Note: the PDK is modified. The flow below ran on IHP SG13G2 with a modified .lib file, in which the cells' delays, pin capacitances and power were randomly rescaled. The results are therefore not those of the original IHP SG13G2. The other PDK files (.lef, .gds, wire RC) are unchanged.

`config.mk`:
```
export PLATFORM = ihp-sg13g2
export DESIGN_NAME = snow64_lar_element_sequencer
export DESIGN_NICKNAME = d
export VERILOG_FILES = /design/src/rtl/snow64_lar_element_sequencer_pkg.sv /design/src/rtl/snow64_lar_element_sequencer_slice.sv /design/src/rtl/snow64_lar_element_sequencer.sv
export SDC_FILE = /design/constraint.sdc
export NUM_CORES = 2
export LEC_CHECK = 0
export BUFFER_PORTS_ARGS = -buffer_cell sg13g2_buf_1
export CAP_MARGIN = 25
export CORE_ASPECT_RATIO = 1.4
export CORE_MARGIN = 24
export CORE_UTILIZATION = 35
export DETAILED_ROUTE_END_ITERATION = 16
export LIB_FILES = /design/modified/sg13g2_stdcell_typ_1p20V_25C.lib
export PLACE_DENSITY = 0.56
export SLEW_MARGIN = 5
export SYNTH_ARGS = -nofsm -noshare
export SYNTH_HDL_FRONTEND = slang
export SYNTH_SLANG_ARGS = --single-unit
```
`constraint.sdc`:
```
create_clock -name clk -period 1.83 [get_ports clk]
set_input_delay 0.366 -clock clk [delete_from_list [all_inputs] [get_ports clk]]
set_output_delay 0.366 -clock clk [all_outputs]
set_load 0.005 [all_outputs]
```
`src/rtl/snow64_lar_element_sequencer_pkg.sv`:
```
// Shared CPU package: data-type encodings plus the LAR element sequencer's
// state type and width constants.
//
// Contents:
//   DataType      operand data type (unsigned int, signed int, BFloat16, reserved)
//   IntTypeSize   SIMD lane size used by the sub-ALU for the int types
//   LarSeqState   sequencer FSM states
//   LarDataWidth / SubDataWidth / BFloat16Width / OperWidth   default widths
//   LarIntElemCount / LarBf16ElemCount                        elements per LAR
package PkgSnow64Cpu;

  typedef enum logic [1:0] {
    DataTypUnsgnInt = 2'd0,
    DataTypSgnInt   = 2'd1,
    DataTypBFloat16 = 2'd2,
    DataTypReserved = 2'd3
  } DataType;

  typedef enum logic [1:0] {
    IntTypSz8  = 2'd0,
    IntTypSz16 = 2'd1,
    IntTypSz32 = 2'd2,
    IntTypSz64 = 2'd3
  } IntTypeSize;

  typedef enum logic [1:0] {
    LarSeqIdle  = 2'd0,
    LarSeqIssue = 2'd1,
    LarSeqWait  = 2'd2,
    LarSeqDone  = 2'd3
  } LarSeqState;

  localparam int LarDataWidth     = 256;
  localparam int SubDataWidth     = 64;
  localparam int BFloat16Width    = 16;
  localparam int OperWidth        = 4;
  localparam int LarIntElemCount  = LarDataWidth / SubDataWidth;
  localparam int LarBf16ElemCount = LarDataWidth / BFloat16Width;

endpackage

```
`src/rtl/snow64_lar_element_sequencer_slice.sv`:
```
// snow64_lar_slice_select: combinational index -> slice mux over a LAR value.
//
// Ports:
//   larData  in   WIDTH__LAR_DATA  full LAR operand
//   index    in   WIDTH__INDEX     element index (BF16 granularity width)
//   isBf16   in   1                1: 16-bit element, zero-extended; 0: 64-bit chunk
//   slice    out  WIDTH__SUB_DATA  selected slice, little-endian element order
module snow64_lar_slice_select
  import PkgSnow64Cpu::*;
#(
  parameter int WIDTH__LAR_DATA = LarDataWidth,
  parameter int WIDTH__SUB_DATA = SubDataWidth,
  parameter int WIDTH__BFLOAT16 = BFloat16Width,
  parameter int WIDTH__INDEX    = $clog2(WIDTH__LAR_DATA / WIDTH__BFLOAT16)
) (
  input  logic [WIDTH__LAR_DATA-1:0] larData,
  input  logic [WIDTH__INDEX-1:0]    index,
  input  logic                       isBf16,
  output logic [WIDTH__SUB_DATA-1:0] slice
);

  localparam int IntIdxW = $clog2(WIDTH__LAR_DATA / WIDTH__SUB_DATA);

  // Int chunks only need the low index bits; the upper bits are always
  // zero for int ops because the index stops at the last chunk.
  logic [IntIdxW-1:0] intIdx;
  assign intIdx = index[IntIdxW-1:0];

  always_comb begin
    slice = '0;
    if (isBf16) begin
      slice[WIDTH__BFLOAT16-1:0] = larData[index*WIDTH__BFLOAT16 +: WIDTH__BFLOAT16];
    end else begin
      slice = larData[intIdx*WIDTH__SUB_DATA +: WIDTH__SUB_DATA];
    end
  end

endmodule

```
`src/rtl/snow64_lar_element_sequencer.sv`:
```
// snow64_lar_element_sequencer: runs one LAR-wide binary op through a shared
// 64-bit sub-ALU, one chunk (int types) or one BF16 element at a time, and
// assembles the result.
//
// Optional feature: define SNOW64_LAR_SEQ_ABORT_EN to add the in_abort input,
// which ends an in-flight op early with out_bad_type=1 and partial out_data.
//
// Ports:
//   clk, rst            clock, synchronous active-high reset
//   in_start            request strobe, taken only while out_ready=1
//   in_data_type        DataType of the operands
//   in_int_type_size    IntTypeSize (meaningful for int types only)
//   in_oper             opcode, forwarded to the sub-ALU
//   in_a, in_b          LAR operands
//   in_abort            (SNOW64_LAR_SEQ_ABORT_EN only) abandon current op
//   in_sub_valid        sub-ALU result strobe
//   in_sub_data         sub-ALU result (BF16 uses [15:0])
//   out_ready           idle, can accept in_start
//   out_valid           one-cycle completion pulse
//   out_data            assembled result, held until the next accepted start
//   out_bad_type        with out_valid: reserved type (or aborted op)
//   out_sub_start       one-cycle issue pulse to the sub-ALU
//   out_sub_a/_b        sub-ALU operands for the current index
//   out_sub_data_type   latched data type
//   out_sub_int_size    latched int size
//   out_sub_oper        latched opcode
module snow64_lar_element_sequencer
  import PkgSnow64Cpu::*;
#(
  parameter int WIDTH__LAR_DATA = LarDataWidth,
  parameter int WIDTH__SUB_DATA = SubDataWidth,
  parameter int WIDTH__BFLOAT16 = BFloat16Width,
  parameter int WIDTH__OPER     = OperWidth
) (
  input  logic                       clk,
  input  logic                       rst,
  input  logic                       in_start,
  input  logic [1:0]                 in_data_type,
  input  logic [1:0]                 in_int_type_size,
  input  logic [WIDTH__OPER-1:0]     in_oper,
  input  logic [WIDTH__LAR_DATA-1:0] in_a,
  input  logic [WIDTH__LAR_DATA-1:0] in_b,
`ifdef SNOW64_LAR_SEQ_ABORT_EN
  input  logic                       in_abort,
`endif
  input  logic                       in_sub_valid,
  input  logic [WIDTH__SUB_DATA-1:0] in_sub_data,
  output logic                       out_ready,
  output logic                       out_valid,
  output logic [WIDTH__LAR_DATA-1:0] out_data,
  output logic                       out_bad_type,
  output logic                       out_sub_start,
  output logic [WIDTH__SUB_DATA-1:0] out_sub_a,
  output logic [WIDTH__SUB_DATA-1:0] out_sub_b,
  output logic [1:0]                 out_sub_data_type,
  output logic [1:0]                 out_sub_int_size,
  output logic [WIDTH__OPER-1:0]     out_sub_oper
);

  localparam int IntElems = WIDTH__LAR_DATA / WIDTH__SUB_DATA;
  localparam int BfElems  = WIDTH__LAR_DATA / WIDTH__BFLOAT16;
  localparam int IdxW     = $clog2(BfElems);
  localparam int IntIdxW  = $clog2(IntElems);

  localparam logic [IdxW-1:0] IntLast = IdxW'(IntElems - 1);
  localparam logic [IdxW-1:0] BfLast  = IdxW'(BfElems - 1);

  LarSeqState state, nextState;

  logic [IdxW-1:0]            index;
  logic                       isBf16;
  logic                       badFlag;
  logic [WIDTH__LAR_DATA-1:0] latA;
  logic [WIDTH__LAR_DATA-1:0] latB;
  logic [WIDTH__LAR_DATA-1:0] outData;
  logic [1:0]                 subDataType;
  logic [1:0]                 subIntSize;
  logic [WIDTH__OPER-1:0]     subOper;

  logic [IdxW-1:0]    lastIdx;
  logic [IntIdxW-1:0] intIdx;
  logic               acceptStart;
  logic               abortHit;
  logic               subAccept;

  assign lastIdx     = isBf16 ? BfLast : IntLast;
  assign intIdx      = index[IntIdxW-1:0];
  assign acceptStart = (state == LarSeqIdle) && in_start;

`ifdef SNOW64_LAR_SEQ_ABORT_EN
  assign abortHit = in_abort && ((state == LarSeqIssue) || (state == LarSeqWait));
`else
  assign abortHit = 1'b0;
`endif

  // An abort in the same cycle as a sub-ALU result drops that result.
  assign subAccept = (state == LarSeqWait) && in_sub_valid && !abortHit;

  // Operands come straight from the latched LAR values, so they stay stable
  // for as long as the index does (all of ISSUE and WAIT).
  snow64_lar_slice_select #(
    .WIDTH__LAR_DATA(WIDTH__LAR_DATA),
    .WIDTH__SUB_DATA(WIDTH__SUB_DATA),
    .WIDTH__BFLOAT16(WIDTH__BFLOAT16),
    .WIDTH__INDEX   (IdxW)
  ) sliceA (
    .larData(latA),
    .index  (index),
    .isBf16 (isBf16),
    .slice  (out_sub_a)
  );

  snow64_lar_slice_select #(
    .WIDTH__LAR_DATA(WIDTH__LAR_DATA),
    .WIDTH__SUB_DATA(WIDTH__SUB_DATA),
    .WIDTH__BFLOAT16(WIDTH__BFLOAT16),
    .WIDTH__INDEX   (IdxW)
  ) sliceB (
    .larData(latB),
    .index  (index),
    .isBf16 (isBf16),
    .slice  (out_sub_b)
  );

  always_ff @(posedge clk) begin
    if (rst) begin
      state <= LarSeqIdle;
    end else begin
      state <= nextState;
    end
  end

  always_comb begin
    nextState     = state;
    out_ready     = 1'b0;
    out_valid     = 1'b0;
    out_bad_type  = 1'b0;
    out_sub_start = 1'b0;
    case (state)
      LarSeqIdle: begin
        out_ready = 1'b1;
        if (in_start) begin
          nextState = (in_data_type == DataTypReserved) ? LarSeqDone : LarSeqIssue;
        end
      end
      LarSeqIssue: begin
        out_sub_start = 1'b1;
        nextState     = abortHit ? LarSeqDone : LarSeqWait;
      end
      LarSeqWait: begin
        if (abortHit) begin
          nextState = LarSeqDone;
        end else if (in_sub_valid) begin
          nextState = (index == lastIdx) ? LarSeqDone : LarSeqIssue;
        end
      end
      LarSeqDone: begin
        out_valid    = 1'b1;
        out_bad_type = badFlag;
        nextState    = LarSeqIdle;
      end
      default: nextState = LarSeqIdle;
    endcase
  end

  always_ff @(posedge clk) begin
    if (rst) begin
      index       <= '0;
      isBf16      <= 1'b0;
      badFlag     <= 1'b0;
      latA        <= '0;
      latB        <= '0;
      outData     <= '0;
      subDataType <= '0;
      subIntSize  <= '0;
      subOper     <= '0;
    end else begin
      if (acceptStart) begin
        index       <= '0;
        outData     <= '0;
        latA        <= in_a;
        latB        <= in_b;
        subDataType <= in_data_type;
        subIntSize  <= in_int_type_size;
        subOper     <= in_oper;
        isBf16      <= (in_data_type == DataTypBFloat16);
        badFlag     <= (in_data_type == DataTypReserved);
      end
      if (subAccept) begin
        if (isBf16) begin
          outData[index*WIDTH__BFLOAT16 +: WIDTH__BFLOAT16] <= in_sub_data[WIDTH__BFLOAT16-1:0];
        end else begin
          outData[intIdx*WIDTH__SUB_DATA +: WIDTH__SUB_DATA] <= in_sub_data;
        end
        if (index != lastIdx) begin
          index <= index + 1'b1;
        end
      end
      if (abortHit) begin
        badFlag <= 1'b1;
      end
    end
  end

  assign out_data          = outData;
  assign out_sub_data_type = subDataType;
  assign out_sub_int_size  = subIntSize;
  assign out_sub_oper      = subOper;

endmodule

```
`ihp-sg13g2_excerpts/config.mk`:
```
# Some lines of ihp-sg13g2/config.mk
# The design's config.mk overrides what is set with ?=.
export DONT_USE_CELLS += \
sg13g2_lgcp_1 \
sg13g2_sighold \
sg13g2_slgcp_1 \
sg13g2_dfrbp_2
export IO_PLACER_V ?= Metal2
export IO_PLACER_H ?= Metal3
export MIN_ROUTING_LAYER    ?= Metal2
export MAX_ROUTING_LAYER    ?= Metal5
```
`ihp-sg13g2_excerpts/tech.lef`:
```
# Some lines of ihp-sg13g2/lef/sg13g2_tech.lef
LAYER Metal2
  TYPE ROUTING ;
  DIRECTION VERTICAL ;
  PITCH 0.48 ;
  WIDTH 0.20 ;
END Metal2
LAYER Metal3
  TYPE ROUTING ;
  DIRECTION HORIZONTAL ;
  PITCH 0.42 ;
  WIDTH 0.20 ;
END Metal3
LAYER Metal4
  TYPE ROUTING ;
  DIRECTION VERTICAL ;
  PITCH 0.48 ;
  WIDTH 0.20 ;
END Metal4
LAYER Metal5
  TYPE ROUTING ;
  DIRECTION HORIZONTAL ;
  PITCH 0.42 ;
  WIDTH 0.20 ;
END Metal5
# Some lines of ihp-sg13g2/lef/sg13g2_stdcell.lef
SITE CoreSite
  CLASS CORE ;
  SIZE 0.48 BY 3.78 ;
END CoreSite
```
`ihp-sg13g2_excerpts/setRC.tcl`:
```
# Some lines of ihp-sg13g2/setRC.tcl
# Resistance in kohm and capacitance in pF, per um of wire. Final timing uses extracted values instead.
set_layer_rc -layer Metal2 -resistance 2.53519E-03 -capacitance 1.69121E-04
set_layer_rc -layer Metal3 -resistance 1.54329E-03 -capacitance 1.82832E-04
set_layer_rc -layer Metal4 -resistance 6.31424E-04 -capacitance 1.66454E-04
set_layer_rc -layer Metal5 -resistance 6.84051E-04 -capacitance 8.57431E-05
set_wire_rc -signal -resistance 2.07259E-03 -capacitance 1.73072E-04
set_wire_rc -clock -resistance 2.48603E-03 -capacitance 1.44812E-04
```
`ihp-sg13g2_excerpts/modified/cells.lib`:
```
/* Modified .lib (not the original IHP SG13G2 values) */
/* Excerpt of the modified library that the flow read. Cells: for some kinds of gate, the type with
   the most instances after synthesis. It also covers part of the worst setup path after synthesis.
   Delay tables are given for some arcs of that path, cut to the rows and columns near its slews and
   loads. Further tables are examples, with their first few index points only. Everything else is
   left out. */
/* /design/modified/sg13g2_stdcell_typ_1p20V_25C.lib (modified) */
library (sg13g2_stdcell_typ_1p20V_25C) {
  delay_model : table_lookup;
  capacitive_load_unit (1,pf);
  leakage_power_unit : "1pW";
  time_unit : "1ns";
  voltage_unit : "1V";
  input_threshold_pct_fall : 50;
  input_threshold_pct_rise : 50;
  nom_voltage : 1.2;
  output_threshold_pct_fall : 50;
  output_threshold_pct_rise : 50;
  slew_lower_threshold_pct_fall : 20;
  slew_lower_threshold_pct_rise : 20;
  slew_upper_threshold_pct_fall : 80;
  slew_upper_threshold_pct_rise : 80;
  power_lut_template (POWER_7x7ds1) {
    variable_1 : input_transition_time;
    variable_2 : total_output_net_capacitance;
  }
  lu_table_template (TIMING_DELAY_7x7ds1) {
    variable_1 : input_net_transition;
    variable_2 : total_output_net_capacitance;
  }
  power_lut_template (passive_POWER_7x1ds1) {
    variable_1 : input_transition_time;
  }
  cell (sg13g2_a21oi_1) {
    area : 9.072;
    cell_leakage_power : 51.5147;
    pin (Y) {
      direction : "output";
      function : "!((A1*A2)+B1)";
      timing () {
        related_pin : "A1";
        timing_sense : negative_unate;
        timing_type : combinational;
        cell_rise (TIMING_DELAY_7x7ds1) {
          index_1 ("0.0186, 0.0966, 0.174");
          index_2 ("0.001, 0.0234");
          values ( \
            "0.050663, 0.192999", \
            "0.0784596, 0.228055", \
            "0.0936755, 0.257528" \
          );
        }
      }
    }
    pin (A1) {
      direction : "input";
      capacitance : 0.00235086;
    }
    pin (A2) {
      direction : "input";
      capacitance : 0.0023786;
    }
    pin (B1) {
      direction : "input";
      capacitance : 0.00224507;
    }
  }
  cell (sg13g2_and2_1) {
    area : 9.072;
    cell_leakage_power : 94.9509;
    pin (X) {
      direction : "output";
      function : "(A*B)";
      timing () {
        related_pin : "A";
        timing_sense : positive_unate;
        timing_type : combinational;
        cell_rise (TIMING_DELAY_7x7ds1) {
          index_1 ("0.0186, 0.0966, 0.174");
          index_2 ("0.001, 0.0234, 0.039");
          values ( \
            "0.106076, 0.216131, 0.286056", \
            "0.15758, 0.269192, 0.338995", \
            "0.191378, 0.304312, 0.374477" \
          );
        }
      }
    }
    pin (A) {
      direction : "input";
      capacitance : 0.00241543;
    }
    pin (B) {
      direction : "input";
      capacitance : 0.00240931;
    }
  }
  cell (sg13g2_buf_1) {
    area : 7.2576;
    cell_leakage_power : 47.4363;
    pin (X) {
      direction : "output";
      function : "A";
    }
    pin (A) {
      direction : "input";
      capacitance : 0.00167491;
    }
  }
  cell (sg13g2_buf_16) {
    area : 45.36;
    pin (X) {
      direction : "output";
      function : "A";
      timing () {
        related_pin : "A";
        timing_sense : positive_unate;
        timing_type : combinational;
        cell_rise (TIMING_DELAY_7x7ds1) {
          index_1 ("0.0186, 0.0966");
          index_2 ("0.001, 0.3744");
          values ( \
            "0.0554099, 0.128643", \
            "0.0926739, 0.167088" \
          );
        }
      }
    }
    pin (A) {
      direction : "input";
      capacitance : 0.0126169;
    }
  }
  cell (sg13g2_buf_8) {
    area : 23.5872;
    pin (X) {
      direction : "output";
      function : "A";
      timing () {
        related_pin : "A";
        timing_sense : positive_unate;
        timing_type : combinational;
        cell_rise (TIMING_DELAY_7x7ds1) {
          index_1 ("0.0186, 0.0966, 0.174");
          index_2 ("0.001, 0.1872");
          values ( \
            "0.0553117, 0.127424", \
            "0.0927417, 0.166018", \
            "0.117093, 0.192313" \
          );
        }
      }
    }
    pin (A) {
      direction : "input";
      capacitance : 0.00633868;
    }
  }
  cell (sg13g2_dfrbpq_1) {
    area : 48.9888;
    cell_leakage_power : 311.415;
    pin (Q) {
      direction : "output";
      function : "IQ";
      timing () {
        related_pin : "CLK";
        timing_sense : non_unate;
        timing_type : rising_edge;
        cell_rise (TIMING_DELAY_7x7ds1) {
          index_1 ("0.0186, 0.0966");
          index_2 ("0.001, 0.0234");
          values ( \
            "0.192264, 0.272514", \
            "0.238476, 0.319433" \
          );
        }
      }
    }
    pin (CLK) {
      direction : "input";
      capacitance : 0.00224344;
      internal_power () {
        rise_power (passive_POWER_7x1ds1) {
          index_1 ("0.0186, 0.0966, 0.174");
          values ( \
            "0.0129248, 0.0124728, 0.0125037" \
          );
        }
      }
    }
    pin (D) {
      direction : "input";
      capacitance : 0.00114989;
    }
    pin (RESET_B) {
      direction : "input";
      capacitance : 0.00412019;
    }
    ff (IQ,IQN) {
      clear : "RESET_B'";
      clocked_on : "CLK";
      next_state : "D";
    }
  }
  cell (sg13g2_inv_1) {
    area : 5.4432;
    cell_leakage_power : 34.6518;
    pin (Y) {
      direction : "output";
      function : "!(A)";
      timing () {
        related_pin : "A";
        timing_sense : negative_unate;
        timing_type : combinational;
        cell_rise (TIMING_DELAY_7x7ds1) {
          index_1 ("0.0186, 0.0966, 0.174");
          index_2 ("0.001, 0.0234, 0.039");
          values ( \
            "0.0329035, 0.135835, 0.205019", \
            "0.0637334, 0.203806, 0.275747", \
            "0.0791349, 0.257648, 0.337979" \
          );
        }
      }
    }
    pin (A) {
      direction : "input";
      capacitance : 0.00278143;
    }
  }
  cell (sg13g2_mux2_1) {
    area : 18.144;
    pin (X) {
      direction : "output";
      function : "(!S*A0)+(S*A1)";
      timing () {
        related_pin : "A0";
        timing_sense : positive_unate;
        timing_type : combinational;
        cell_fall (TIMING_DELAY_7x7ds1) {
          index_1 ("0.0186, 0.0966");
          index_2 ("0.001, 0.0234");
          values ( \
            "0.168131, 0.296896", \
            "0.222795, 0.353446" \
          );
        }
      }
    }
    pin (A0) {
      direction : "input";
      capacitance : 0.00291958;
    }
    pin (A1) {
      direction : "input";
      capacitance : 0.00302884;
    }
    pin (S) {
      direction : "input";
      capacitance : 0.00530283;
    }
  }
  cell (sg13g2_mux4_1) {
    area : 38.1024;
    cell_leakage_power : 190.64;
    pin (X) {
      direction : "output";
      function : "(A0*(!S0*!S1))+(A1*(S0*!S1))+(A2*(!S0*S1))+(A3*(S0*S1))";
      timing () {
        related_pin : "A3";
        timing_sense : positive_unate;
        timing_type : combinational;
        cell_fall (TIMING_DELAY_7x7ds1) {
          index_1 ("0.0186, 0.0966, 0.174");
          index_2 ("0.001, 0.0234");
          values ( \
            "0.296948, 0.436982", \
            "0.349854, 0.489645", \
            "0.392963, 0.533698" \
          );
        }
      }
      internal_power () {
        related_pin : "S1";
        rise_power (POWER_7x7ds1) {
          index_1 ("0.0186, 0.0966");
          index_2 ("0.001, 0.0234");
          values ( \
            "0.0116009, 0.0120676", \
            "0.0120586, 0.0126239" \
          );
        }
      }
    }
    pin (A0) {
      direction : "input";
      capacitance : 0.00292152;
    }
    pin (A1) {
      direction : "input";
      capacitance : 0.00289773;
    }
    pin (A2) {
      direction : "input";
      capacitance : 0.0029201;
    }
    pin (A3) {
      direction : "input";
      capacitance : 0.00298495;
    }
    pin (S0) {
      direction : "input";
      capacitance : 0.00866122;
    }
    pin (S1) {
      direction : "input";
      capacitance : 0.00526895;
    }
  }
  cell (sg13g2_nand2_1) {
    area : 7.2576;
    cell_leakage_power : 40.6228;
    pin (Y) {
      direction : "output";
      function : "!(A*B)";
      timing () {
        related_pin : "A";
        timing_sense : negative_unate;
        timing_type : combinational;
        cell_rise (TIMING_DELAY_7x7ds1) {
          index_1 ("0.0186, 0.0966, 0.174");
          index_2 ("0.001, 0.0234, 0.039");
          values ( \
            "0.0336226, 0.128553, 0.192542", \
            "0.0646843, 0.191679, 0.257951", \
            "0.0801854, 0.241696, 0.315882" \
          );
        }
      }
      internal_power () {
        related_pin : "B";
        rise_power (POWER_7x7ds1) {
          index_1 ("0.0186, 0.0966, 0.174");
          index_2 ("0.001, 0.0234, 0.039");
          values ( \
            "0.00199488, 0.00214576, 0.00212052", \
            "0.00183887, 0.00200654, 0.00201186", \
            "0.00195784, 0.00194348, 0.00198143" \
          );
        }
      }
    }
    pin (A) {
      direction : "input";
      capacitance : 0.00256848;
    }
    pin (B) {
      direction : "input";
      capacitance : 0.00265053;
    }
  }
  cell (sg13g2_nor2_1) {
    area : 7.2576;
    cell_leakage_power : 66.3388;
    pin (Y) {
      direction : "output";
      function : "!(A+B)";
      timing () {
        related_pin : "A";
        timing_sense : negative_unate;
        timing_type : combinational;
        cell_rise (TIMING_DELAY_7x7ds1) {
          index_1 ("0.0186, 0.0966");
          index_2 ("0.001, 0.0234, 0.039");
          values ( \
            "0.050757, 0.20923, 0.317862", \
            "0.0793888, 0.246888, 0.355886" \
          );
        }
      }
    }
    pin (A) {
      direction : "input";
      capacitance : 0.00237173;
    }
    pin (B) {
      direction : "input";
      capacitance : 0.00227687;
    }
  }
  cell (sg13g2_o21ai_1) {
    area : 9.072;
    cell_leakage_power : 50.656;
    pin (Y) {
      direction : "output";
      function : "!((A1+A2)*B1)";
      timing () {
        related_pin : "A1";
        timing_sense : negative_unate;
        timing_type : combinational;
        cell_rise (TIMING_DELAY_7x7ds1) {
          index_1 ("0.0186, 0.0966, 0.174");
          index_2 ("0.001, 0.0234, 0.039");
          values ( \
            "0.0748625, 0.250462, 0.370702", \
            "0.10679, 0.286756, 0.407313", \
            "0.12755, 0.317817, 0.438815" \
          );
        }
      }
    }
    pin (A1) {
      direction : "input";
      capacitance : 0.00269724;
    }
    pin (A2) {
      direction : "input";
      capacitance : 0.00267248;
    }
    pin (B1) {
      direction : "input";
      capacitance : 0.0025677;
    }
  }
  cell (sg13g2_or2_1) {
    area : 9.072;
    cell_leakage_power : 66.6391;
    pin (X) {
      direction : "output";
      function : "(A+B)";
      timing () {
        related_pin : "A";
        timing_sense : positive_unate;
        timing_type : combinational;
        cell_rise (TIMING_DELAY_7x7ds1) {
          index_1 ("0.0186, 0.0966, 0.174");
          index_2 ("0.001, 0.0234, 0.039");
          values ( \
            "0.0749677, 0.162714, 0.220479", \
            "0.124395, 0.212837, 0.270674", \
            "0.156271, 0.245869, 0.303651" \
          );
        }
      }
    }
    pin (A) {
      direction : "input";
      capacitance : 0.00192563;
    }
    pin (B) {
      direction : "input";
      capacitance : 0.00179175;
    }
  }
  cell (sg13g2_tiehi) {
    area : 7.2576;
    cell_leakage_power : 34.259;
    pin (L_HI) {
      direction : "output";
      function : "1";
    }
  }
  cell (sg13g2_xnor2_1) {
    area : 14.5152;
    cell_leakage_power : 140.232;
    pin (Y) {
      direction : "output";
      function : "!(A^B)";
      timing () {
        related_pin : "A";
        timing_sense : non_unate;
        timing_type : combinational;
        cell_rise (TIMING_DELAY_7x7ds1) {
          index_1 ("0.0186, 0.0966");
          index_2 ("0.001, 0.0234, 0.039");
          values ( \
            "0.0625555, 0.214377, 0.317799", \
            "0.0942285, 0.25137, 0.355211" \
          );
        }
      }
    }
    pin (A) {
      direction : "input";
      capacitance : 0.004385;
    }
    pin (B) {
      direction : "input";
      capacitance : 0.00396888;
    }
  }
}
```
(results with the modified .lib)
* Word level (Yosys, flattened, before mapping)
Index checks and enable logic that the tools add are counted.
Word-level totals: register bits after elaboration 784, input bits 588, output and inout port bits 396, word-level logic and storage cells 57
Cells by class: add/subtract/negate cells 3, equal/unequal tests 9, shift operators 8, multiplexer cells 23, reductions and logical operators 4
Operators by type and width (count):
- 2-to-1 mux 256 bit | 4
- bitwise mux 256 bit | 2
- indexed part select 256 x 9 -> 16 bit | 2
- indexed part select 256 x 9 -> 64 bit | 2
- variable shift 16 x 34 -> 256 bit, first input constant | 1
- variable shift 64 x 34 -> 256 bit, first input constant | 1
- indexed part select 16 x 34 -> 256 bit | 1
- indexed part select 64 x 34 -> 256 bit | 1
- 2-to-1 mux 48 bit | 2
- negation 8 -> 34 bit | 2
- 2-to-1 mux 16 bit | 2
- 2-to-1 mux 4 bit | 4
- equality test 2 bit, second input constant | 4
- 2-to-1 mux 2 bit | 4
- case mux 2 bit (4 select lines) | 1
- adder 4 x 1 -> 4 bit, second input constant | 1
- equality test 4 bit | 1
- 2-to-1 mux 1 bit | 4
- inequality test 2 bit, second input constant | 2
- inequality test 4 bit | 1
- equality test 2 x 1 -> 1 bit, second input constant | 1
- logical AND 1 bit | 2
- logical NOT 2 bit | 1
- AND reduction 2 bit | 1

* Logic depth before layout (Yosys ltp)
depth in word-level cells 7, gate-level depth with buffers 11, mapped depth without buffers 5

* Cells and area by module
A second synthesis with hierarchy kept.
Unflattened totals: cell total of the unflattened synthesis 4544, area, all modules 79042.3 µm²
By module, submodules not included:
- snow64_lar_element_sequencer | instances 1, cells each 3752, area each 63864.2 µm²
- snow64_lar_slice_select | instances 2, cells each 396, area each 7589.0 µm²

* Worst setup path after synthesis
No wires, ideal clock.
path kind register to output, start point register index[0], end point output out_sub_b[15], arrival 1.282 ns, data required time 1.464 ns, setup slack 0.182 ns, cell stages (with the launch flop) 6, path buffers 2, cells stage by stage dfrbpq_1 -> buf_8 -> buf_16 -> mux4_1 -> mux4_1 -> mux2_1
Between the ends: cells in the longest elaborated chain, start to end 2
Ends and longest elaborated chain:
- from (decl) | line snow64_lar_element_sequencer.sv:70 | logic [IdxW-1:0] index;
- from (signal assigned) | line snow64_lar_element_sequencer.sv:196 | index <= index + 1'b1;
- indexed part select 256 x 9 -> 64 bit or indexed part select 256 x 9 -> 16 bit (tied branches) | line snow64_lar_element_sequencer_slice.sv:34, snow64_lar_element_sequencer_slice.sv:32
- 2-to-1 mux 16 bit (*) | line snow64_lar_element_sequencer_slice.sv:31 | if (isBf16) begin
- to (decl) | line snow64_lar_element_sequencer.sv:54 | output logic [WIDTH__SUB_DATA-1:0] out_sub_b,
Every way passes the cells marked *; elsewhere a longest branch is shown, timed or not.

* Final worst setup path
start point register index[0], end point output out_sub_b[12]
Same word-level chain as after synthesis.

* The excerpt's cells in the synthesized netlist
Instances and area:
- nand2_1 | count 1340, area of all instances 9725.2 µm²
- dfrbpq_1 | count 784, area of all instances 38407.2 µm²
- a21oi_1 | count 767, area of all instances 6958.2 µm²
- buf_1 | count 194, area of all instances 1408.0 µm²
- mux4_1 | count 189, area of all instances 7201.4 µm²
- and2_1 | count 145, area of all instances 1315.4 µm²
- o21ai_1 | count 142, area of all instances 1288.2 µm²
- buf_8 | count 115, area of all instances 2712.5 µm²
- nor2_1 | count 85, area of all instances 616.9 µm²
- mux2_1 | count 55, area of all instances 997.9 µm²
- inv_1 | count 29, area of all instances 157.9 µm²
- or2_1 | count 12, area of all instances 108.9 µm²
- buf_16 | count 8, area of all instances 362.9 µm²
- xnor2_1 | count 1, area of all instances 14.5 µm²
- tiehi | count 1, area of all instances 7.3 µm²
- types not in the excerpt (25) | count 789, area of all instances 8697.6 µm²
- all cells | count 4656, area of all instances 79979.9 µm²

* Cell delays on the worst setup path before layout
No wires, ideal clock.
Start of the path: path kind register to output, clock arrival at the launching flip-flop 0.0000 ns
Arc by arc:
- dfrbpq_1 | timing arc CLK to Q, transitions rise to rise, input transition 0.0000 ns, load capacitance 0.0064 pF, cell delay 0.2007 ns, output arrival 0.2007 ns
- buf_8 | timing arc A to X, transitions rise to rise, input transition 0.0468 ns, load capacitance 0.0364 pF, cell delay 0.0826 ns, output arrival 0.2834 ns
- buf_16 | timing arc A to X, transitions rise to rise, input transition 0.0324 ns, load capacitance 0.0637 pF, cell delay 0.0743 ns, output arrival 0.3577 ns
- mux4_1 | timing arc S0 to X, transitions rise to fall, input transition 0.0300 ns, load capacitance 0.0029 pF, cell delay 0.3592 ns, output arrival 0.7168 ns
- mux4_1 | timing arc A3 to X, transitions fall to fall, input transition 0.0664 ns, load capacitance 0.0029 pF, cell delay 0.3410 ns, output arrival 1.0579 ns
- mux2_1 | timing arc A0 to X, transitions fall to fall, input transition 0.0660 ns, load capacitance 0.0050 pF, cell delay 0.2246 ns, output arrival 1.2825 ns
At the end point: arrival 1.2825 ns, data required time 1.4640 ns, setup slack 0.1815 ns

(results with the modified .lib)
==> metrics <==
grt total ovfl 0; proportion of layout cells with a drive suffix above 1 14.0%; CTS Buffer Depth 3; Power Density 462 nW/um2; Max IR drop VDD 13.2 mV; cts hold-fix bufs 0; post-DP HPWL 267000 um; Final Max Slew Viols 0; Root Driver buf_16; Site Rows 148; mean routed wirelength per cell 43.6 um; compound-gate portion of the synthesized area 14.3%; Setup WS post-layout -0.503 ns; Tapcells 0; Final ANT Viol Nets 0; Worst Setup End Kind output port; post-route clock period utilization 128%; CTS buffer count 115; Data arrival, critical path 1.97 ns; Worst Hold Class input port to register; via count 44696; outcome finished, violations left; Reg area 38400 um2; Worst-path clk slew 0.02 ns; syn avg cell area 17.2 um2; Die H 614 um; Total GRT Usage 14.0%; Clock Sinks 784; Simple-Gate Fraction of Synth Area 18.0%; multiplexer share of the synthesized area 10.3%; Seq cells post-synth 784; main combinational cell family by area after synthesis simple AND/OR/NAND/NOR gates; initial antenna violation count 42; latest clock arrival within the worst-skew pair 0.35 ns; first-pass GRT wire length 414000 um; clock skew 0.0200 ns; Starting Density 35.4%; Finished Cell Area 109000 um2; Post-route DRC 0; Core Footprint 226000 um2; largest net degree at the start of global routing 17; TritonRoute pass-1 iters 6; Worst Tran Pin Value 0.460 ns; port bufs 983; failing checks fanout limit, setup timing; # setup viols final 151; Post-DP Area 93900 um2; Area growth, synth to finish 36.3%; number of synthesis warnings 1; H-Tree Level Count 4; register area share after synthesis 48.0%; final WL 315000 um; Ports 984; GP Congestion 0.634; Worst Path Required 1.46 ns; unrepaired setup endpoints after global routing yes; min cycle time layout 2.33 ns; max-fanout violation count 1; Fmax achieved 0.429 GHz; number of max-cap violations 0; Die X-Extent 452 um; Synth Flop Type dfrbpq_1; non-filler cells, final 7224; final hold violations 0; Net count, final 7799; Power, Total 0.0504 W; critical-path maximum fanout 6; vias in the first global route 43246; P_leak 4590 nW; 1st-iter DRT viols 3894; TritonCTS clock tree done; CP startpoint kind register; Cells after Synth 4656; Vias per Instance 6.19; placed cell count 6929; Rel. slew slack 81.7%; Setup CP Type register to output port; Final Util 48.3%; Synth cell types 40; fill count 13222; Die Area 277000 um2; Multi-input gate area 34700 um2; xor and xnor area share after synthesis 0.0363%; Post-Syn Area 80000 um2
## kinds of logic after synthesis
logic type / after synthesis
XOR/XNOR: 2
buffers and inverters: 588
multiplexers: 244
other: 1
AND/OR/NAND/NOR: 1851
flip-flops: 784
AO/OA/AOI/OAI: 1186
## layout make-up
cell class / instances / area share [%]
diodes: 1 / 0.00499
clock buffers: 129 / 5.37
inverters: 32 / 0.203
multi-input cells: 3283 / 31.8
flip-flops and latches: 784 / 35.2
tie cells: 784 / 5.22
repair buffers: 2211 / 22.2
## critical path, stage by stage (launching register included)
cell and delay [ns]:
dfrbpq_2 0.23, buf_16 0.09, buf_16 0.08, buf_16 0.07, buf_8 0.08, mux2_1 0.27, nand2_2 0.13, a221oi_1 0.29
a221oi_1 0.12, a21oi_2 0.15, buf_2 0.12
## stage by stage
stage	TNS, ns	setup slack [ns]	hold slack, ns
after CTS	-45.28	-0.572	0.109
after detailed placement	-47.22	-0.553	0.345
after global placement	-39.91	-0.539	0.342
after floorplan	0	0.182	0.338
after global routing	-62.74	-0.703	0.116
final	-36.94	-0.503	0.222
## state kept, by name (all words and copies together) (netlist names)
name and flops:
out_data 256, isBf16 1, index 4, out_sub_int_size 2, state 2, badFlag 1, latB 256, out_sub_data_type 2
out_sub_oper 4, latA 256
## synth_stat cells (29+ instances only)
cell type,instances,area [um2]
a21o_1,41,521
a21oi_1,767,6960
a22oi_1,209,2270
and2_1,145,1320
buf_1,194,1410
buf_2,116,1050
buf_4,123,1790
buf_8,115,2710
dfrbpq_1,784,38400
inv_1,29,158
mux2_1,55,998
mux4_1,189,7200
nand2_1,1340,9730
nand2b_1,46,417
nand3_1,108,980
nor2_1,85,617
nor2b_1,52,472
o21ai_1,142,1290
## what timing repair did
item                                    CTS  global route
cloned                                    0             0
setup buffers                            73           131
resized for setup                       589           482
pin swaps                               115           160
endpoints found under the setup margin  406           670
## path summary, 6_finish.rpt
| kind | endpoint | cells after the start | slack (ns) | from |
|---|---|---|---|---|
| max | out_sub_b[12] | 10 | -0.50 | index[0] |
| min | latB[224] | 3 | 0.22 | in_b[224] |
| max reg2reg | out_data[207] | 17 | -0.12 | index[0] |
| min reg2reg | out_data[210] | 2 | 0.35 | out_data[210] |
## where the power goes
part           internal (W)  total (W)  switching, W
Sequential           0.0284     0.0290      0.000631
Combinational       0.00260    0.00512       0.00252
Clock                0.0114     0.0163       0.00484
## metal layers
metal   vias to the layer above  track usage (%)  wire length (um)
Metal5                        -            0.148              1310
Metal4                      118            0.872             20900
Metal3                     2043             23.6            147000
Metal2                    21388             32.1            145000
Metal1                    21147                -                 -
## placed cells by master (no fill, tap or decap), types with 27 or more instances in the layout
cell      netlist  layout
buf_16          8     262
buf_4         123      43
a21oi_1       767     718
a21o_1         41      40
inv_1          29      27
tiehi           1     784
nand2_2         5      48
nor2b_1        52      49
o21ai_1       142     142
a22oi_1       209     209
mux4_1        189     189
buf_8         115     123
buf_2         116     402
nand3_1       108     108
nor2_1         85      68
a21oi_2         3      52
nand2b_1       46      44
nand2_1      1340    1297
buf_1         194    1510
mux2_1         55      55
and2_1        145     119
dfrbpq_1      784     780
Note: power is estimated with default switching activity, not from simulation.
